This run uses the ASAP7 PDK with modified .lib files. The gates' delay, capacitance and power values were changed, so the results differ from those of the original ASAP7. The other PDK files (.lef, .gds, wire RC) are unchanged.

### src/rtl/button_parser_pkg.sv
// Shared constants for the button conditioning chain: board defaults
// and reduced values that keep simulation short.
package button_parser_pkg;

  localparam int DEF_WIDTH          = 4;
  localparam int DEF_SAMPLE_CNT_MAX = 62500;  // 500 us at 125 MHz
  localparam int DEF_PULSE_CNT_MAX  = 200;
  localparam int SIM_SAMPLE_CNT_MAX = 4;
  localparam int SIM_PULSE_CNT_MAX  = 3;

endpackage

### src/rtl/button_parser_debouncer.sv
// Shared sample-pulse generator plus one saturating counter per channel;
// a channel reads as debounced once its counter has saturated.
module debouncer
  import button_parser_pkg::*;
#(
  parameter int WIDTH          = DEF_WIDTH,
  parameter int SAMPLE_CNT_MAX = DEF_SAMPLE_CNT_MAX,
  parameter int PULSE_CNT_MAX  = DEF_PULSE_CNT_MAX
) (
  input  logic             clk_i,
  input  logic             rst_ni,
  input  logic [WIDTH-1:0] level_i,
  output logic [WIDTH-1:0] debounced_o
);

  localparam int SW = $clog2(SAMPLE_CNT_MAX);
  localparam int PW = $clog2(PULSE_CNT_MAX + 1);
  localparam logic [SW-1:0] SAMPLE_LAST = SW'(SAMPLE_CNT_MAX - 1);
  localparam logic [PW-1:0] PULSE_FULL  = PW'(PULSE_CNT_MAX);

  logic [SW-1:0] sample_q, sample_d;
  logic          sample_pulse;
  logic [PW-1:0] cnt_q [WIDTH];
  logic [PW-1:0] cnt_d [WIDTH];

  always_comb begin
    sample_pulse = (sample_q == SAMPLE_LAST);
    if (sample_pulse) begin
      sample_d = '0;
    end else begin
      sample_d = sample_q + SW'(1);
    end
  end

  // A low level restarts the count immediately; a high level only advances on a sample.
  always_comb begin
    for (int i = 0; i < WIDTH; i++) begin
      cnt_d[i]       = cnt_q[i];
      debounced_o[i] = (cnt_q[i] == PULSE_FULL);
      if (!level_i[i]) begin
        cnt_d[i] = '0;
      end else if (sample_pulse && (cnt_q[i] < PULSE_FULL)) begin
        cnt_d[i] = cnt_q[i] + PW'(1);
      end else begin
        cnt_d[i] = cnt_q[i];
      end
    end
  end

  always_ff @(posedge clk_i) begin
    if (!rst_ni) begin
      sample_q <= '0;
      for (int i = 0; i < WIDTH; i++) begin
        cnt_q[i] <= '0;
      end
    end else begin
      sample_q <= sample_d;
      for (int i = 0; i < WIDTH; i++) begin
        cnt_q[i] <= cnt_d[i];
      end
    end
  end

endmodule

### src/rtl/button_parser.sv
// Raw push-button levels in, one clean single-cycle pulse per press out:
// two-flop synchronizer, debouncer, rising-edge detector.
module button_parser
  import button_parser_pkg::*;
#(
  parameter int WIDTH          = DEF_WIDTH,
  parameter int SAMPLE_CNT_MAX = DEF_SAMPLE_CNT_MAX,
  parameter int PULSE_CNT_MAX  = DEF_PULSE_CNT_MAX
) (
  input  logic             clk,
  input  logic             rst_n,
  input  logic [WIDTH-1:0] in,
  output logic [WIDTH-1:0] out
);

  logic [WIDTH-1:0] sync1_q;
  logic [WIDTH-1:0] sync2_q;
  logic [WIDTH-1:0] prev_q;
  logic [WIDTH-1:0] debounced;

  debouncer #(
    .WIDTH          (WIDTH),
    .SAMPLE_CNT_MAX (SAMPLE_CNT_MAX),
    .PULSE_CNT_MAX  (PULSE_CNT_MAX)
  ) u_debouncer (
    .clk_i       (clk),
    .rst_ni      (rst_n),
    .level_i     (sync2_q),
    .debounced_o (debounced)
  );

  always_ff @(posedge clk) begin
    if (!rst_n) begin
      sync1_q <= '0;
      sync2_q <= '0;
      prev_q  <= '0;
    end else begin
      sync1_q <= in;
      sync2_q <= sync1_q;
      prev_q  <= debounced;
    end
  end

  // Decoded only from flops, so the pulse is glitch-free and one cycle wide.
  assign out = debounced & ~prev_q;

endmodule

### config.mk
export PLATFORM = asap7
export DESIGN_NAME = button_parser
export DESIGN_NICKNAME = d
export VERILOG_FILES = /design/src/rtl/button_parser_pkg.sv /design/src/rtl/button_parser_debouncer.sv /design/src/rtl/button_parser.sv
export SDC_FILE = /design/constraint.sdc
export NUM_CORES = 1
export LEC_CHECK = 0
export ABC_AREA = 0
export BUFFER_PORTS_ARGS = -buffer_cell BUFx2_ASAP7_75t_R
export CAP_MARGIN = 20
export CORE_AREA = 1.2 1.2 11.5 11.7
export CORNER = TC
export CTS_BUF_LIST = BUFx16f_ASAP7_75t_R
export DETAILED_ROUTE_END_ITERATION = 6
export DIE_AREA = 0 0 12.7 12.9
export MAX_ROUTING_LAYER = M5
export PLACE_DENSITY = 0.55
export SYNTH_ARGS = -nofsm -noshare
export SYNTH_HDL_FRONTEND = slang
export SYNTH_SLANG_ARGS = --single-unit
export TC_NLDM_LIB_FILES = /design/modified/asap7sc7p5t_AO_RVT_TT_nldm_211120.lib /design/modified/asap7sc7p5t_INVBUF_RVT_TT_nldm_220122.lib /design/modified/asap7sc7p5t_OA_RVT_TT_nldm_211120.lib /design/modified/asap7sc7p5t_SIMPLE_RVT_TT_nldm_211120.lib /design/modified/asap7sc7p5t_SEQ_RVT_TT_nldm_220123.lib
### constraint.sdc
# times in ps, capacitances in fF
create_clock -name clk -period 430 [get_ports clk]
set_clock_uncertainty 5 [all_clocks]
set_input_delay 64.5 -clock clk [delete_from_list [all_inputs] [get_ports clk]]
set_output_delay 64.5 -clock clk [all_outputs]
set_load 2 [all_outputs]
### asap7_excerpts/config.mk
# Excerpt of asap7/config.mk
# The design's config.mk overrides what is set with ?=.
export DONT_USE_CELLS          = *x1p*_ASAP7* *xp*_ASAP7*
export DONT_USE_CELLS          += SDF* ICG*
export IO_PLACER_H             ?= M4
export IO_PLACER_V             ?= M5
export MIN_ROUTING_LAYER       ?= M2
export MIN_CLK_ROUTING_LAYER   ?= M4
export MAX_ROUTING_LAYER       ?= M7
### asap7_excerpts/tech.lef
# Excerpt of asap7/lef/asap7_tech_1x_201209.lef
LAYER M1
  TYPE ROUTING ;
  DIRECTION VERTICAL ;
  PITCH 0.036 ;
  WIDTH 0.018 ;
END M1
LAYER M2
  TYPE ROUTING ;
  DIRECTION HORIZONTAL ;
  WIDTH 0.018 ;
  PITCH 0.045 0.036 ;
END M2
LAYER M3
  TYPE ROUTING ;
  DIRECTION VERTICAL ;
  PITCH 0.036 ;
  WIDTH 0.018 ;
END M3
LAYER M4
  TYPE ROUTING ;
  DIRECTION HORIZONTAL ;
  PITCH 0.048 ;
  WIDTH 0.024 ;
END M4
LAYER M5
  TYPE ROUTING ;
  DIRECTION VERTICAL ;
  PITCH 0.048 ;
  WIDTH 0.024 ;
END M5
LAYER M6
  TYPE ROUTING ;
  DIRECTION HORIZONTAL ;
  PITCH 0.064 ;
  WIDTH 0.032 ;
END M6
LAYER M7
  TYPE ROUTING ;
  DIRECTION VERTICAL ;
  PITCH 0.064 ;
  WIDTH 0.032 ;
  TYPE ROUTING ;
  DIRECTION VERTICAL ;
END M7
# Excerpt of asap7/lef/asap7sc7p5t_28_R_1x_220121a.lef
SITE asap7sc7p5t
  CLASS CORE ;
  SIZE 0.054 BY 0.270 ;
END asap7sc7p5t
### asap7_excerpts/setRC.tcl
# Excerpt of asap7/setRC.tcl
# Resistance in kohm and capacitance in fF, per um of wire. Final timing uses extracted values instead.
set_layer_rc -layer M2 -resistance 4.62311E-02 -capacitance 1.84542E-01
set_layer_rc -layer M3 -resistance 3.63251E-02 -capacitance 1.53955E-01
set_layer_rc -layer M4 -resistance 2.03083E-02 -capacitance 1.89434E-01
set_layer_rc -layer M5 -resistance 1.93005E-02 -capacitance 1.71593E-01
set_layer_rc -layer M6 -resistance 1.18619E-02 -capacitance 1.76146E-01
set_layer_rc -layer M7 -resistance 1.25311E-02 -capacitance 1.47030E-01
set_wire_rc -signal -resistance 3.23151E-02 -capacitance 1.73323E-01
set_wire_rc -clock -resistance 5.13971E-02 -capacitance 1.44549E-01
### asap7_excerpts/modified/cells.lib
/* modified .lib (not the original values) */
/* Excerpt of the modified library that the flow read. It holds, for a selection of cell families,
   the type with the most total area after synthesis of run 1. Some cells of the worst setup path
   after synthesis of run 1 are included. Some of that path's arcs have their delay table, with only
   the index points near the path's slews and loads. Further tables are examples, with their first
   few index points only. All files have the units and conditions of the first. Other cells,
   attributes and tables are omitted. */
/* /design/modified/asap7sc7p5t_AO_RVT_TT_nldm_211120.lib (modified) */
library (asap7sc7p5t_AO_RVT_TT_nldm_211120) {
  delay_model : table_lookup;
  capacitive_load_unit (1,ff);
  leakage_power_unit : "1pW";
  time_unit : "1ps";
  voltage_unit : "1V";
  input_threshold_pct_fall : 50;
  input_threshold_pct_rise : 50;
  nom_voltage : 0.7;
  output_threshold_pct_fall : 50;
  output_threshold_pct_rise : 50;
  slew_lower_threshold_pct_fall : 10;
  slew_lower_threshold_pct_rise : 10;
  slew_upper_threshold_pct_fall : 90;
  slew_upper_threshold_pct_rise : 90;
  lu_table_template (delay_template_7x7_x1) {
    variable_1 : input_net_transition;
    variable_2 : total_output_net_capacitance;
  }
  cell (AO21x1_ASAP7_75t_R) {
    area : 0.08748;
    leakage_power () {
      value : 120.12;
    }
    pin (Y) {
      direction : output;
      function : "(A1 * A2) + (B)";
    }
    pin (A1) {
      direction : input;
      capacitance : 0.505983;
    }
    pin (A2) {
      direction : input;
      capacitance : 0.518718;
    }
    pin (B) {
      direction : input;
      capacitance : 0.519371;
    }
  }
  cell (AOI21x1_ASAP7_75t_R) {
    area : 0.11664;
    pin (Y) {
      direction : output;
      function : "(!A1 * !B) + (!A2 * !B)";
      timing () {
        related_pin : "A2";
        timing_sense : negative_unate;
        timing_type : combinational;
        cell_rise (delay_template_7x7_x1) {
          index_1 ("10, 20");
          index_2 ("0.36, 0.72");
          values ( \
            "8.7763, 9.99724", \
            "10.7234, 12.14" \
          );
        }
      }
    }
    pin (A1) {
      direction : input;
      capacitance : 1.01239;
    }
    pin (A2) {
      direction : input;
      capacitance : 0.876593;
    }
    pin (B) {
      direction : input;
      capacitance : 1.03228;
    }
  }
}
/* /design/modified/asap7sc7p5t_INVBUF_RVT_TT_nldm_220122.lib (modified) */
library (asap7sc7p5t_INVBUF_RVT_TT_nldm_211120) {
  lu_table_template (delay_template_7x7_x1) {
    variable_1 : input_net_transition;
    variable_2 : total_output_net_capacitance;
  }
  cell (BUFx12f_ASAP7_75t_R) {
    area : 0.26244;
    pin (Y) {
      direction : output;
      function : "A";
      timing () {
        related_pin : "A";
        timing_sense : positive_unate;
        timing_type : combinational;
        cell_fall (delay_template_7x7_x1) {
          index_1 ("10, 20, 40");
          index_2 ("5.76, 11.52");
          values ( \
            "20.6584, 23.3567", \
            "24.6496, 27.338", \
            "31.4512, 34.2284" \
          );
        }
      }
    }
    pin (A) {
      direction : input;
      capacitance : 2.6006;
    }
  }
  cell (BUFx6f_ASAP7_75t_R) {
    area : 0.1458;
    leakage_power () {
      value : 433.828;
    }
    pin (Y) {
      direction : output;
      function : "A";
      timing () {
        related_pin : "A";
        timing_sense : positive_unate;
        timing_type : combinational;
        cell_fall (delay_template_7x7_x1) {
          index_1 ("10, 20");
          index_2 ("5.76, 11.52");
          values ( \
            "22.7273, 27.0221", \
            "26.7659, 31.0612" \
          );
        }
      }
    }
    pin (A) {
      direction : input;
      capacitance : 1.33519;
    }
  }
  cell (INVx1_ASAP7_75t_R) {
    area : 0.04374;
    leakage_power () {
      value : 59.8558;
    }
    pin (Y) {
      direction : output;
      function : "!A";
      timing () {
        related_pin : "A";
        timing_sense : negative_unate;
        timing_type : combinational;
        cell_rise (delay_template_7x7_x1) {
          index_1 ("5, 10");
          index_2 ("0.72, 1.44, 2.88");
          values ( \
            "7.18344, 10.2349, 16.1985", \
            "9.04733, 12.0805, 18.0054" \
          );
        }
      }
    }
    pin (A) {
      direction : input;
      capacitance : 0.663323;
    }
  }
}
/* /design/modified/asap7sc7p5t_OA_RVT_TT_nldm_211120.lib (modified) */
library (asap7sc7p5t_OA_RVT_TT_nldm_211120) {
  lu_table_template (delay_template_7x7_x1) {
    variable_1 : input_net_transition;
    variable_2 : total_output_net_capacitance;
  }
  power_lut_template (power_template_7x7_x1) {
    variable_1 : input_transition_time;
    variable_2 : total_output_net_capacitance;
  }
  cell (OAI21x1_ASAP7_75t_R) {
    area : 0.11664;
    leakage_power () {
      value : 72.8442;
    }
    pin (Y) {
      direction : output;
      function : "(!A1 * !A2) + (!B)";
      timing () {
        related_pin : "A1";
        timing_sense : negative_unate;
        timing_type : combinational;
        cell_rise (delay_template_7x7_x1) {
          index_1 ("5, 10, 20");
          index_2 ("0.72, 1.44");
          values ( \
            "10.2283, 13.0496", \
            "11.7301, 14.5797", \
            "14.8452, 17.8428" \
          );
        }
      }
      internal_power () {
        related_pin : "B";
        when : "(!A1 * A2)";
        rise_power (power_template_7x7_x1) {
          index_1 ("5, 10");
          index_2 ("0.72, 1.44, 2.88");
          values ( \
            "0.673232, 0.680463, 0.692081", \
            "0.653622, 0.666717, 0.671477" \
          );
        }
      }
    }
    pin (A1) {
      direction : input;
      capacitance : 1.0679;
    }
    pin (A2) {
      direction : input;
      capacitance : 0.914397;
    }
    pin (B) {
      direction : input;
      capacitance : 1.20066;
    }
  }
}
/* /design/modified/asap7sc7p5t_SIMPLE_RVT_TT_nldm_211120.lib (modified) */
library (asap7sc7p5t_SIMPLE_RVT_TT_nldm_211120) {
  lu_table_template (delay_template_7x7_x1) {
    variable_1 : input_net_transition;
    variable_2 : total_output_net_capacitance;
  }
  power_lut_template (power_template_7x7_x1) {
    variable_1 : input_transition_time;
    variable_2 : total_output_net_capacitance;
  }
  cell (AND2x2_ASAP7_75t_R) {
    area : 0.08748;
    leakage_power () {
      value : 151.284;
    }
    pin (Y) {
      direction : output;
      function : "(A * B)";
      timing () {
        related_pin : "A";
        timing_sense : positive_unate;
        timing_type : combinational;
        cell_rise (delay_template_7x7_x1) {
          index_1 ("5, 10, 20");
          index_2 ("1.44, 2.88, 5.76");
          values ( \
            "16.0897, 19.0566, 24.2114", \
            "17.0927, 20.0506, 25.2252", \
            "19.0042, 21.9571, 27.1185" \
          );
        }
      }
      internal_power () {
        related_pin : "B";
        rise_power (power_template_7x7_x1) {
          index_1 ("5, 10, 20");
          index_2 ("1.44, 2.88");
          values ( \
            "0.183852, 0.192175", \
            "0.180301, 0.188533", \
            "0.173904, 0.178682" \
          );
        }
      }
    }
    pin (A) {
      direction : input;
      capacitance : 0.410827;
    }
    pin (B) {
      direction : input;
      capacitance : 0.447374;
    }
  }
  cell (NAND2x1_ASAP7_75t_R) {
    area : 0.08748;
    leakage_power () {
      value : 92.1479;
    }
    pin (Y) {
      direction : output;
      function : "(!A) + (!B)";
      timing () {
        related_pin : "A";
        timing_sense : negative_unate;
        timing_type : combinational;
        cell_rise (delay_template_7x7_x1) {
          index_1 ("5, 10, 20");
          index_2 ("0.72, 1.44");
          values ( \
            "11.9337, 15.3425", \
            "13.9064, 17.4271", \
            "18.1133, 21.5677" \
          );
        }
      }
    }
    pin (A) {
      direction : input;
      capacitance : 0.742637;
    }
    pin (B) {
      direction : input;
      capacitance : 0.742748;
    }
  }
  cell (NOR2x1_ASAP7_75t_R) {
    area : 0.08748;
    leakage_power () {
      value : 49.2377;
    }
    pin (Y) {
      direction : output;
      function : "(!A * !B)";
      timing () {
        related_pin : "A";
        timing_sense : negative_unate;
        timing_type : combinational;
        cell_rise (delay_template_7x7_x1) {
          index_1 ("5, 10");
          index_2 ("0.72, 1.44");
          values ( \
            "8.35653, 10.8827", \
            "9.71036, 12.2565" \
          );
        }
      }
    }
    pin (A) {
      direction : input;
      capacitance : 0.981333;
    }
    pin (B) {
      direction : input;
      capacitance : 0.996836;
    }
  }
  cell (OR2x2_ASAP7_75t_R) {
    area : 0.08748;
    leakage_power () {
      value : 132.164;
    }
    pin (Y) {
      direction : output;
      function : "(A) + (B)";
    }
    pin (A) {
      direction : input;
      capacitance : 0.425642;
    }
    pin (B) {
      direction : input;
      capacitance : 0.437442;
    }
  }
  cell (OR3x1_ASAP7_75t_R) {
    area : 0.08748;
    pin (Y) {
      direction : output;
      function : "(A) + (B) + (C)";
      timing () {
        related_pin : "B";
        timing_sense : positive_unate;
        timing_type : combinational;
        cell_fall (delay_template_7x7_x1) {
          index_1 ("10, 20, 40, 80");
          index_2 ("0.72, 1.44");
          values ( \
            "27.9992, 31.5131", \
            "30.3468, 33.8621", \
            "34.7375, 38.2957", \
            "41.3473, 45.0871" \
          );
        }
      }
    }
    pin (A) {
      direction : input;
      capacitance : 0.496868;
    }
    pin (B) {
      direction : input;
      capacitance : 0.464572;
    }
    pin (C) {
      direction : input;
      capacitance : 0.464812;
    }
  }
  cell (OR4x1_ASAP7_75t_R) {
    area : 0.10206;
    pin (Y) {
      direction : output;
      function : "(A) + (B) + (C) + (D)";
      timing () {
        related_pin : "D";
        timing_sense : positive_unate;
        timing_type : combinational;
        cell_fall (delay_template_7x7_x1) {
          index_1 ("10, 20");
          index_2 ("0.72, 1.44, 2.88");
          values ( \
            "36.9309, 40.9079, 47.3739", \
            "38.758, 42.7555, 49.2208" \
          );
        }
      }
    }
    pin (A) {
      direction : input;
      capacitance : 0.500787;
    }
    pin (B) {
      direction : input;
      capacitance : 0.463558;
    }
    pin (C) {
      direction : input;
      capacitance : 0.460133;
    }
    pin (D) {
      direction : input;
      capacitance : 0.476475;
    }
  }
  cell (XNOR2x2_ASAP7_75t_R) {
    area : 0.16038;
    leakage_power () {
      value : 149.018;
    }
    pin (Y) {
      direction : output;
      function : "(A * B) + (!A * !B)";
      timing () {
        related_pin : "A";
        timing_sense : positive_unate;
        timing_type : combinational;
        when : "B";
        cell_rise (delay_template_7x7_x1) {
          index_1 ("5, 10");
          index_2 ("1.44, 2.88");
          values ( \
            "25.4723, 29.7711", \
            "26.8153, 31.1136" \
          );
        }
      }
    }
    pin (A) {
      direction : input;
      capacitance : 1.02129;
    }
    pin (B) {
      direction : input;
      capacitance : 0.987365;
    }
  }
}
/* /design/modified/asap7sc7p5t_SEQ_RVT_TT_nldm_220123.lib (modified) */
library (asap7sc7p5t_SEQ_RVT_TT_nldm_220123) {
  lu_table_template (delay_template_7x7) {
    variable_1 : input_net_transition;
    variable_2 : total_output_net_capacitance;
  }
  power_lut_template (passive_power_template_7x1) {
    variable_1 : input_transition_time;
  }
  cell (DFFHQNx1_ASAP7_75t_R) {
    area : 0.2916;
    leakage_power () {
      value : 250.413;
    }
    pin (QN) {
      direction : output;
      function : "IQN";
      timing () {
        related_pin : "CLK";
        timing_sense : non_unate;
        timing_type : rising_edge;
        cell_fall (delay_template_7x7) {
          index_1 ("5, 10");
          index_2 ("1.44, 2.88, 5.76");
          values ( \
            "38.4781, 44.7981, 54.2421", \
            "39.7985, 46.1192, 55.5634" \
          );
        }
      }
    }
    pin (CLK) {
      direction : input;
      capacitance : 0.450999;
      internal_power () {
        when : "(!D * !QN)";
        fall_power (passive_power_template_7x1) {
          index_1 ("5, 10");
          values ( \
            "0.751726, 0.747231" \
          );
        }
      }
    }
    pin (D) {
      direction : input;
      capacitance : 0.530881;
    }
    ff (IQN,IQNN) {
      clocked_on : "CLK";
      next_state : "!D";
    }
  }
}
# results with the modified .lib
### Cells and area after synthesis of run 1, for the excerpt's cell types

Cells by type
* DFFHQNx1: count 60, area 17.496 um2
* AND2x2: count 29, area 2.537 um2
* OAI21x1: count 19, area 2.216 um2
* INVx1: count 34, area 1.487 um2
* OR2x2: count 16, area 1.400 um2
* OR3x1: count 16, area 1.400 um2
* BUFx6f: count 9, area 1.312 um2
* OR4x1: count 12, area 1.225 um2
* NAND2x1: count 9, area 0.787 um2
* NOR2x1: count 9, area 0.787 um2
* XNOR2x2: count 4, area 0.642 um2
* AO21x1: count 7, area 0.612 um2
* AOI21x1: count 5, area 0.583 um2
* BUFx12f: count 2, area 0.525 um2
* types not in the excerpt (13): count 78, area 8.194 um2
* total: count 309, area 41.203 um2

### Slew, load and delay along the worst setup path after synthesis of run 1

No wires, ideal clock.

* path type: register to register
* clock arrival at the launching flip-flop: 0.0 ps

Arcs
* DFFHQNx1: arc CLK to QN, transitions rise to fall, input slew 0.0 ps, fanout 6, load 3.61 fF, cell delay 45.9 ps
* OR3x1: arc A to Y, transitions fall to fall, input slew 30.1 ps, fanout 1, load 0.48 fF, cell delay 30.6 ps
* OR4x1: arc D to Y, transitions fall to fall, input slew 10.5 ps, fanout 5, load 2.25 fF, cell delay 44.6 ps
* OR3x1: arc B to Y, transitions fall to fall, input slew 24.2 ps, fanout 1, load 1.34 fF, cell delay 34.3 ps
* BUFx6f: arc A to Y, transitions fall to fall, input slew 16.0 ps, fanout 8, load 10.32 fF, cell delay 28.5 ps
* BUFx12f: arc A to Y, transitions fall to fall, input slew 18.7 ps, fanout 10, load 6.49 fF, cell delay 24.5 ps
* OR3x1: arc B to Y, transitions fall to fall, input slew 10.4 ps, fanout 2, load 1.33 fF, cell delay 31.1 ps
* AOI21x1: arc A2 to Y, transitions fall to rise, input slew 16.0 ps, fanout 1, load 0.53 fF, cell delay 10.6 ps

* arrival: 250.0 ps
* required time: 409.5 ps
* setup slack: 159.5 ps

# results with the modified .lib
==> results.cfg, run 1 <==
[logic_synthesis]
ys_seq_area_frac = 0.425
synth-seq-cells = 60
syn_area_per_cell_um2 = 0.133
synth.distinct_cells = 27
synth_area_leaders = DFFHQNx1, AND2x2, OAI21x1
synth_top_cell_by_area = DFFHQNx1
ys_warn_count = 1
netlist_instances = 309
ys_async_sr_fraction = 0
synth_top_area_frac = 0.425
synthFlopType = DFFHQNx1
syn_area_um2 = 41.2
synthesis.nets = 315

[cts]
numCtsBuffers = 9
post-cts-setup-buffers = 0
clock-sinks = 60
htree_levels = 3
cts_tree = done
ctsResizeCount = 0
cts_buffer_depth = 2
postCtsHoldBufs = 0
path_clk_slew_ps = 11
root_buffer = BUFx16f
clk_latency_ps = 56

[outcome]
status = complete, no violations

[timing]
max-slew-margin-rel = 0.431
setup-violations-final = 0
fin_setup_tns_ps = 0
rsz0062_at_grt = no
tightestPinTransition_ps = 182
period_share = 0.740
fmax_ghz = 3.14
min_period_ps = 318
maxSlewViolCount = 0
hold_violations = 0

[setup_path]
setup.worst_path.start_class = flip-flop
arrival_ps = 356
cp_max_fo = 26
startpoint = u_debouncer.sample_q[7]$_SDFF_PP0_
worstSetupPathType = flip-flop to flip-flop
ff2ff_path_depth = 5
reg2reg_setup_slack_ps = 112
r2r-start = u_debouncer.sample_q[7]$_SDFF_PP0_
cp.required_ps = 468
worstSetupEndpointType = flip-flop
r2r_end = u_debouncer.cnt_q[0][31]$_SDFFE_PN0P_
crit_end = u_debouncer.cnt_q[0][31]$_SDFFE_PN0P_

[route]
drt_wl_total_um = 613
wl_per_cell_um = 1.58
wl_m4_um = 32
vias_per_cell = 6.14
dr.first_iter.drc_count = 67
firstDrtPassIters = 4
vias = 2382
antenna_left = 0
route.m3.wl_um = 271
wl_m2_um = 298
top_layer_used = M5
drc = 0

[pwr]
vdd_drop_max_uv = 8190
power_switching_share = 0.135
p_comb_frac = 0.013
pwr-share-clk = 0.618
intPower_mw = 0.520
seqPwrFrac = 0.370
p_per_area_mw_per_mm2 = 13400
p_leak_nw = 40.1
switchingPower_mw = 0.0815
p_total_mw = 0.601

[global_route]
grt_usage = 0.0643
grt_pass1_wl_um = 1030
grt_max_degree = 27
grt_overflow = 0
grt_pass1_vias = 2256

[final_layout]
layout.nets = 314
drive_gt1_frac = 0.308
antenna_cells = 0
final_common_cell = DFFHQNx1
areaGrowthSynthToFinish_pct = 9.17
mostFrequentLayoutCells = DFFHQNx1, INVx1, AND2x2

[placement]
port_buffers = 9
gp_congestion = 0.591
hpwl_um = 437

[hold_path]
hold_class = primary input to flip-flop

[die]
start_util = 0.393
num_io_pins = 10
chipWidth_um = 12.7
die_area_um2 = 164
coreArea_um2 = 105
die_h_um = 12.9
num_rows = 38

[flow_run]
maxCapViolations = 0
## per-stage QoR
| step | util | setup WS, ps | instances | hold slack, ps | instance area [um2] |
|---|---|---|---|---|---|
| after global routing | 0.430 | 99.9 | 388 | 22.1 | 45.0 |
| after floorplan | - | 159 | 309 | 36.0 | 41.2 |
| after global placement | 0.396 | 117 | 373 | 37.9 | 41.5 |
| final | 0.430 | 112 | 388 | 25.4 | 45.0 |
| after detailed placement | 0.396 | 111 | 373 | 37.4 | 41.5 |
| after CTS | 0.430 | 111 | 388 | 23.8 | 45.0 |
## sequential cells by signal (all words and copies together) (netlist names)
name	cells
sync2_q	4
sync1_q	4
prev_q	4
u_debouncer.sample_q	16
u_debouncer.cnt_q	32
## critical path: stages (launching register included)
cell and delay, ps:
DFFHQNx1 56, NAND2x1 15, OR5x1 58, OR3x1 96
OR4x1 60, AOI21x1 12
## how the worst min path moves through the flow
stage               slack, ps                                     to                             startpoint  cells past startpoint
floorplan                  36  u_debouncer.cnt_q[0][15]$_SDFFE_PN0P_  u_debouncer.cnt_q[0][15]$_SDFFE_PN0P_                      1
detailed placement         37  u_debouncer.cnt_q[0][15]$_SDFFE_PN0P_  u_debouncer.cnt_q[0][15]$_SDFFE_PN0P_                      1
finish                     25                  sync1_q[2]$_SDFF_PN0_                                  in[2]                      2
global placement           38  u_debouncer.cnt_q[0][15]$_SDFFE_PN0P_  u_debouncer.cnt_q[0][15]$_SDFFE_PN0P_                      1
CTS                        24                  sync1_q[3]$_SDFF_PN0_                                  in[3]                      2
global route               22                  sync1_q[0]$_SDFF_PN0_                                  in[0]                      2
## routing by layer
layer  vias to the layer above  track usage
M1                        1050            -
M2                        1264        0.117
M3                          54       0.0856
M4                          14       0.0249
M5                           0       0.0165
M6                           0            -
M7                           -            -
## power groups by stage
stage	sequential, mW	combinational [mW]	clock, mW
floorplan	0.227	0.00647	0
global placement	0.228	0.00758	0
detailed placement	0.228	0.00759	0
CTS	0.222	0.00762	0.375
global route	0.222	0.00801	0.381
finish	0.222	0.00753	0.371
## cells in the mapped netlist (2+ instances only)
cell type and number:
AND3x2 4, XOR2x2 4, OR3x1 16, BUFx6f 9, DFFHQNx1 60, OA211x2 14, BUFx3 2, OR5x1 6
AOI21x1 5, INVx1 34, AND3x1 23, BUFx12f 2, AND4x1 9, AND2x2 29, XNOR2x2 4, OR2x2 16
AND5x1 3, OR4x1 12, AO21x1 7, NOR2x1 9, NAND2x1 9, OA21x2 2, BUFx2 8, OAI21x1 19
## area by class of cell
type / instances / area (um2)
timing repair buffer: 9 / 0.656
inverter: 34 / 1.49
multi-input combinational: 194 / 19.6
clock buffer: 10 / 3.21
fill: 503 / 59.7
sequential: 60 / 17.5
tap: 76 / 2.22
clock inverter: 5 / 0.292
## cells by family (layout without fill, tap and decap cells)
group / count (synthesis) / in the layout / synth area share
compound gates: 49 / 49 / 0.137
simple gates: 137 / 137 / 0.308
buf+inv: 55 / 58 / 0.0991
xor+xnor: 8 / 8 / 0.0311
flops: 60 / 60 / 0.425
(Power assumes the default switching activity.)
==> run 2, diff against run 1 <==
==> constraint.sdc (replaced) <==
# times in ps, capacitances in fF
create_clock -name clk -period 311 [get_ports clk]
set_clock_uncertainty 5 [all_clocks]
set_input_delay 46.65 -clock clk [delete_from_list [all_inputs] [get_ports clk]]
set_output_delay 46.65 -clock clk [all_outputs]
set_load 2 [all_outputs]
# results with the modified .lib
==> results.cfg, run 2 (synthesized netlist as in run 1, its figures left out) <==
[final_layout]
top_register = u_debouncer.cnt_q
antenna_cells = 0
mostFrequentLayoutCells = DFFHQNx1, INVx1, AND2x2
top_regs = u_debouncer.cnt_q (32), u_debouncer.sample_q (16)
num-fill-cells = 518
final_common_cell = DFFHQNx1
drive_gt1_frac = 0.320
areaGrowthSynthToFinish_pct = 10.1
layout.nets = 317
stdcell_area_um2 = 45.4
largest_reg_flops = 32

[timing]
maxSlewViolCount = 0
period_share = 0.902
max-slew-margin-rel = 0.769
min_period_ps = 280
hold_violations = 0
rsz0062_at_grt = no
setup-violations-final = 0
fin_ws_ps = 30.6
tightestPinTransition_ps = 73.8
fin_setup_tns_ps = 0
fmax_ghz = 3.57

[hold_path]
hold_class = primary input to flip-flop
worstHoldStart = in[2]

[route]
drt_wl_total_um = 614
vias = 2461
antenna_left = 0
vias_per_cell = 6.28
drc = 0
dr.first_iter.drc_count = 60
wl_per_cell_um = 1.57
firstDrtPassIters = 2

[cts]
htree_levels = 3
numCtsBuffers = 9
path_clk_slew_ps = 12
postCtsHoldBufs = 0
ctsResizeCount = 0
post-cts-setup-buffers = 0
cts_buffer_depth = 2
clk_latency_ps = 55
cts_tree = done
root_buffer = BUFx16f
clock-sinks = 60

[setup_path]
worstSetupEndpointType = flip-flop
worstSetupPathType = flip-flop to flip-flop
r2r-start = u_debouncer.sample_q[12]$_SDFF_PP0_
cp.required_ps = 350
arrival_ps = 320
cp_max_fo = 9
setup.worst_path.start_class = flip-flop
startpoint = u_debouncer.sample_q[12]$_SDFF_PP0_

[global_route]
grt_max_degree = 22
grt_usage = 0.0640
grt_overflow = 0
grt_pass1_vias = 2363
grt_pass1_wl_um = 1050

[pwr]
intPower_mw = 0.723
p_comb_frac = 0.012
pwr-share-clk = 0.623
switchingPower_mw = 0.119
vdd_drop_max_uv = 6250
seqPwrFrac = 0.365
power_switching_share = 0.142
p_leak_nw = 41.0
p_per_area_mw_per_mm2 = 18600

[outcome]
status = complete, no violations

[placement]
pre_cts_ws_ps = 32.6
hpwl_um = 441
dpl_cell_area_um2 = 41.7
gp_congestion = 0.561
port_buffers = 9

[die]
num_io_pins = 10
coreArea_um2 = 105
chipWidth_um = 12.7
die_area_um2 = 164
start_util = 0.393
die_h_um = 12.9
num_rows = 38

[flow_run]
maxCapViolations = 0
==> run 2: cell count changes in the layout (fill, tap and decap cells not counted) <==
cell / before / now
BUFx3: 0 / 3
INVx4: 0 / 1
INVx1: 36 / 35
INVx3: 2 / 3
==> run 2: routing by layer <==
| metal | up-vias | GRT usage | routed length, um |
|---|---|---|---|
| M7 | - | - | 0 |
| M6 | 0 | - | 0 |
| M5 | 0 | 0.0228 | 17 |
| M4 | 14 | 0.0144 | 24 |
| M3 | 57 | 0.0926 | 287 |
| M2 | 1333 | 0.112 | 285 |
| M1 | 1057 | - | - |
==> run 2: stage by stage <==
stage	total power [mW]	instances	hold WS [ps]	utilization
after floorplan	0.323	309	36.0	-
after global placement	0.325	376	37.3	0.399
after detailed placement	0.325	376	37.6	0.399
after CTS	0.846	392	6.06	0.433
after global routing	0.855	392	6.16	0.433
final	0.842	392	7.88	0.433
==> run 2: final cells by class <==
type | instances | area (um2) | share of cell area
timing repair buffer | 12 | 0.919 | 0.0203
multi-input combinational | 194 | 19.6 | 0.433
clock buffer | 10 | 3.21 | 0.0707
inverter | 34 | 1.49 | 0.0328
clock inverter | 6 | 0.408 | 0.00900
sequential | 60 | 17.5 | 0.386
tap | 76 | 2.22 | 0.0489
==> run 2: path summary, 6_finish.rpt <==
path | to | depth (start not counted) | slack, ps
min | sync1_q[2]$_SDFF_PN0_ | 2 | 8
max | u_debouncer.cnt_q[0][1]$_SDFFE_PN0P_ | 5 | 31
max reg2reg | u_debouncer.cnt_q[0][1]$_SDFFE_PN0P_ | 5 | 31
min reg2reg | u_debouncer.cnt_q[0][15]$_SDFFE_PN0P_ | 1 | 38
==> run 2: power by group through the flow <==
stage          Clock (mW)  Combinational [mW]  Sequential (mW)
6_report            0.525              0.0103            0.307
5_1_grt             0.537              0.0110            0.307
4_1_cts             0.528              0.0105            0.307
3_5_place_dp            0              0.0105            0.315
3_3_place_gp            0              0.0105            0.315
2_1_floorplan           0             0.00893            0.314
==> run 2: critical path: stages, from the launching register on <==
cell and delay [ps]:
DFFHQNx1 50, OR3x1 32, OR4x1 49, OR4x1 66, XOR2x2 52, AND2x2 16
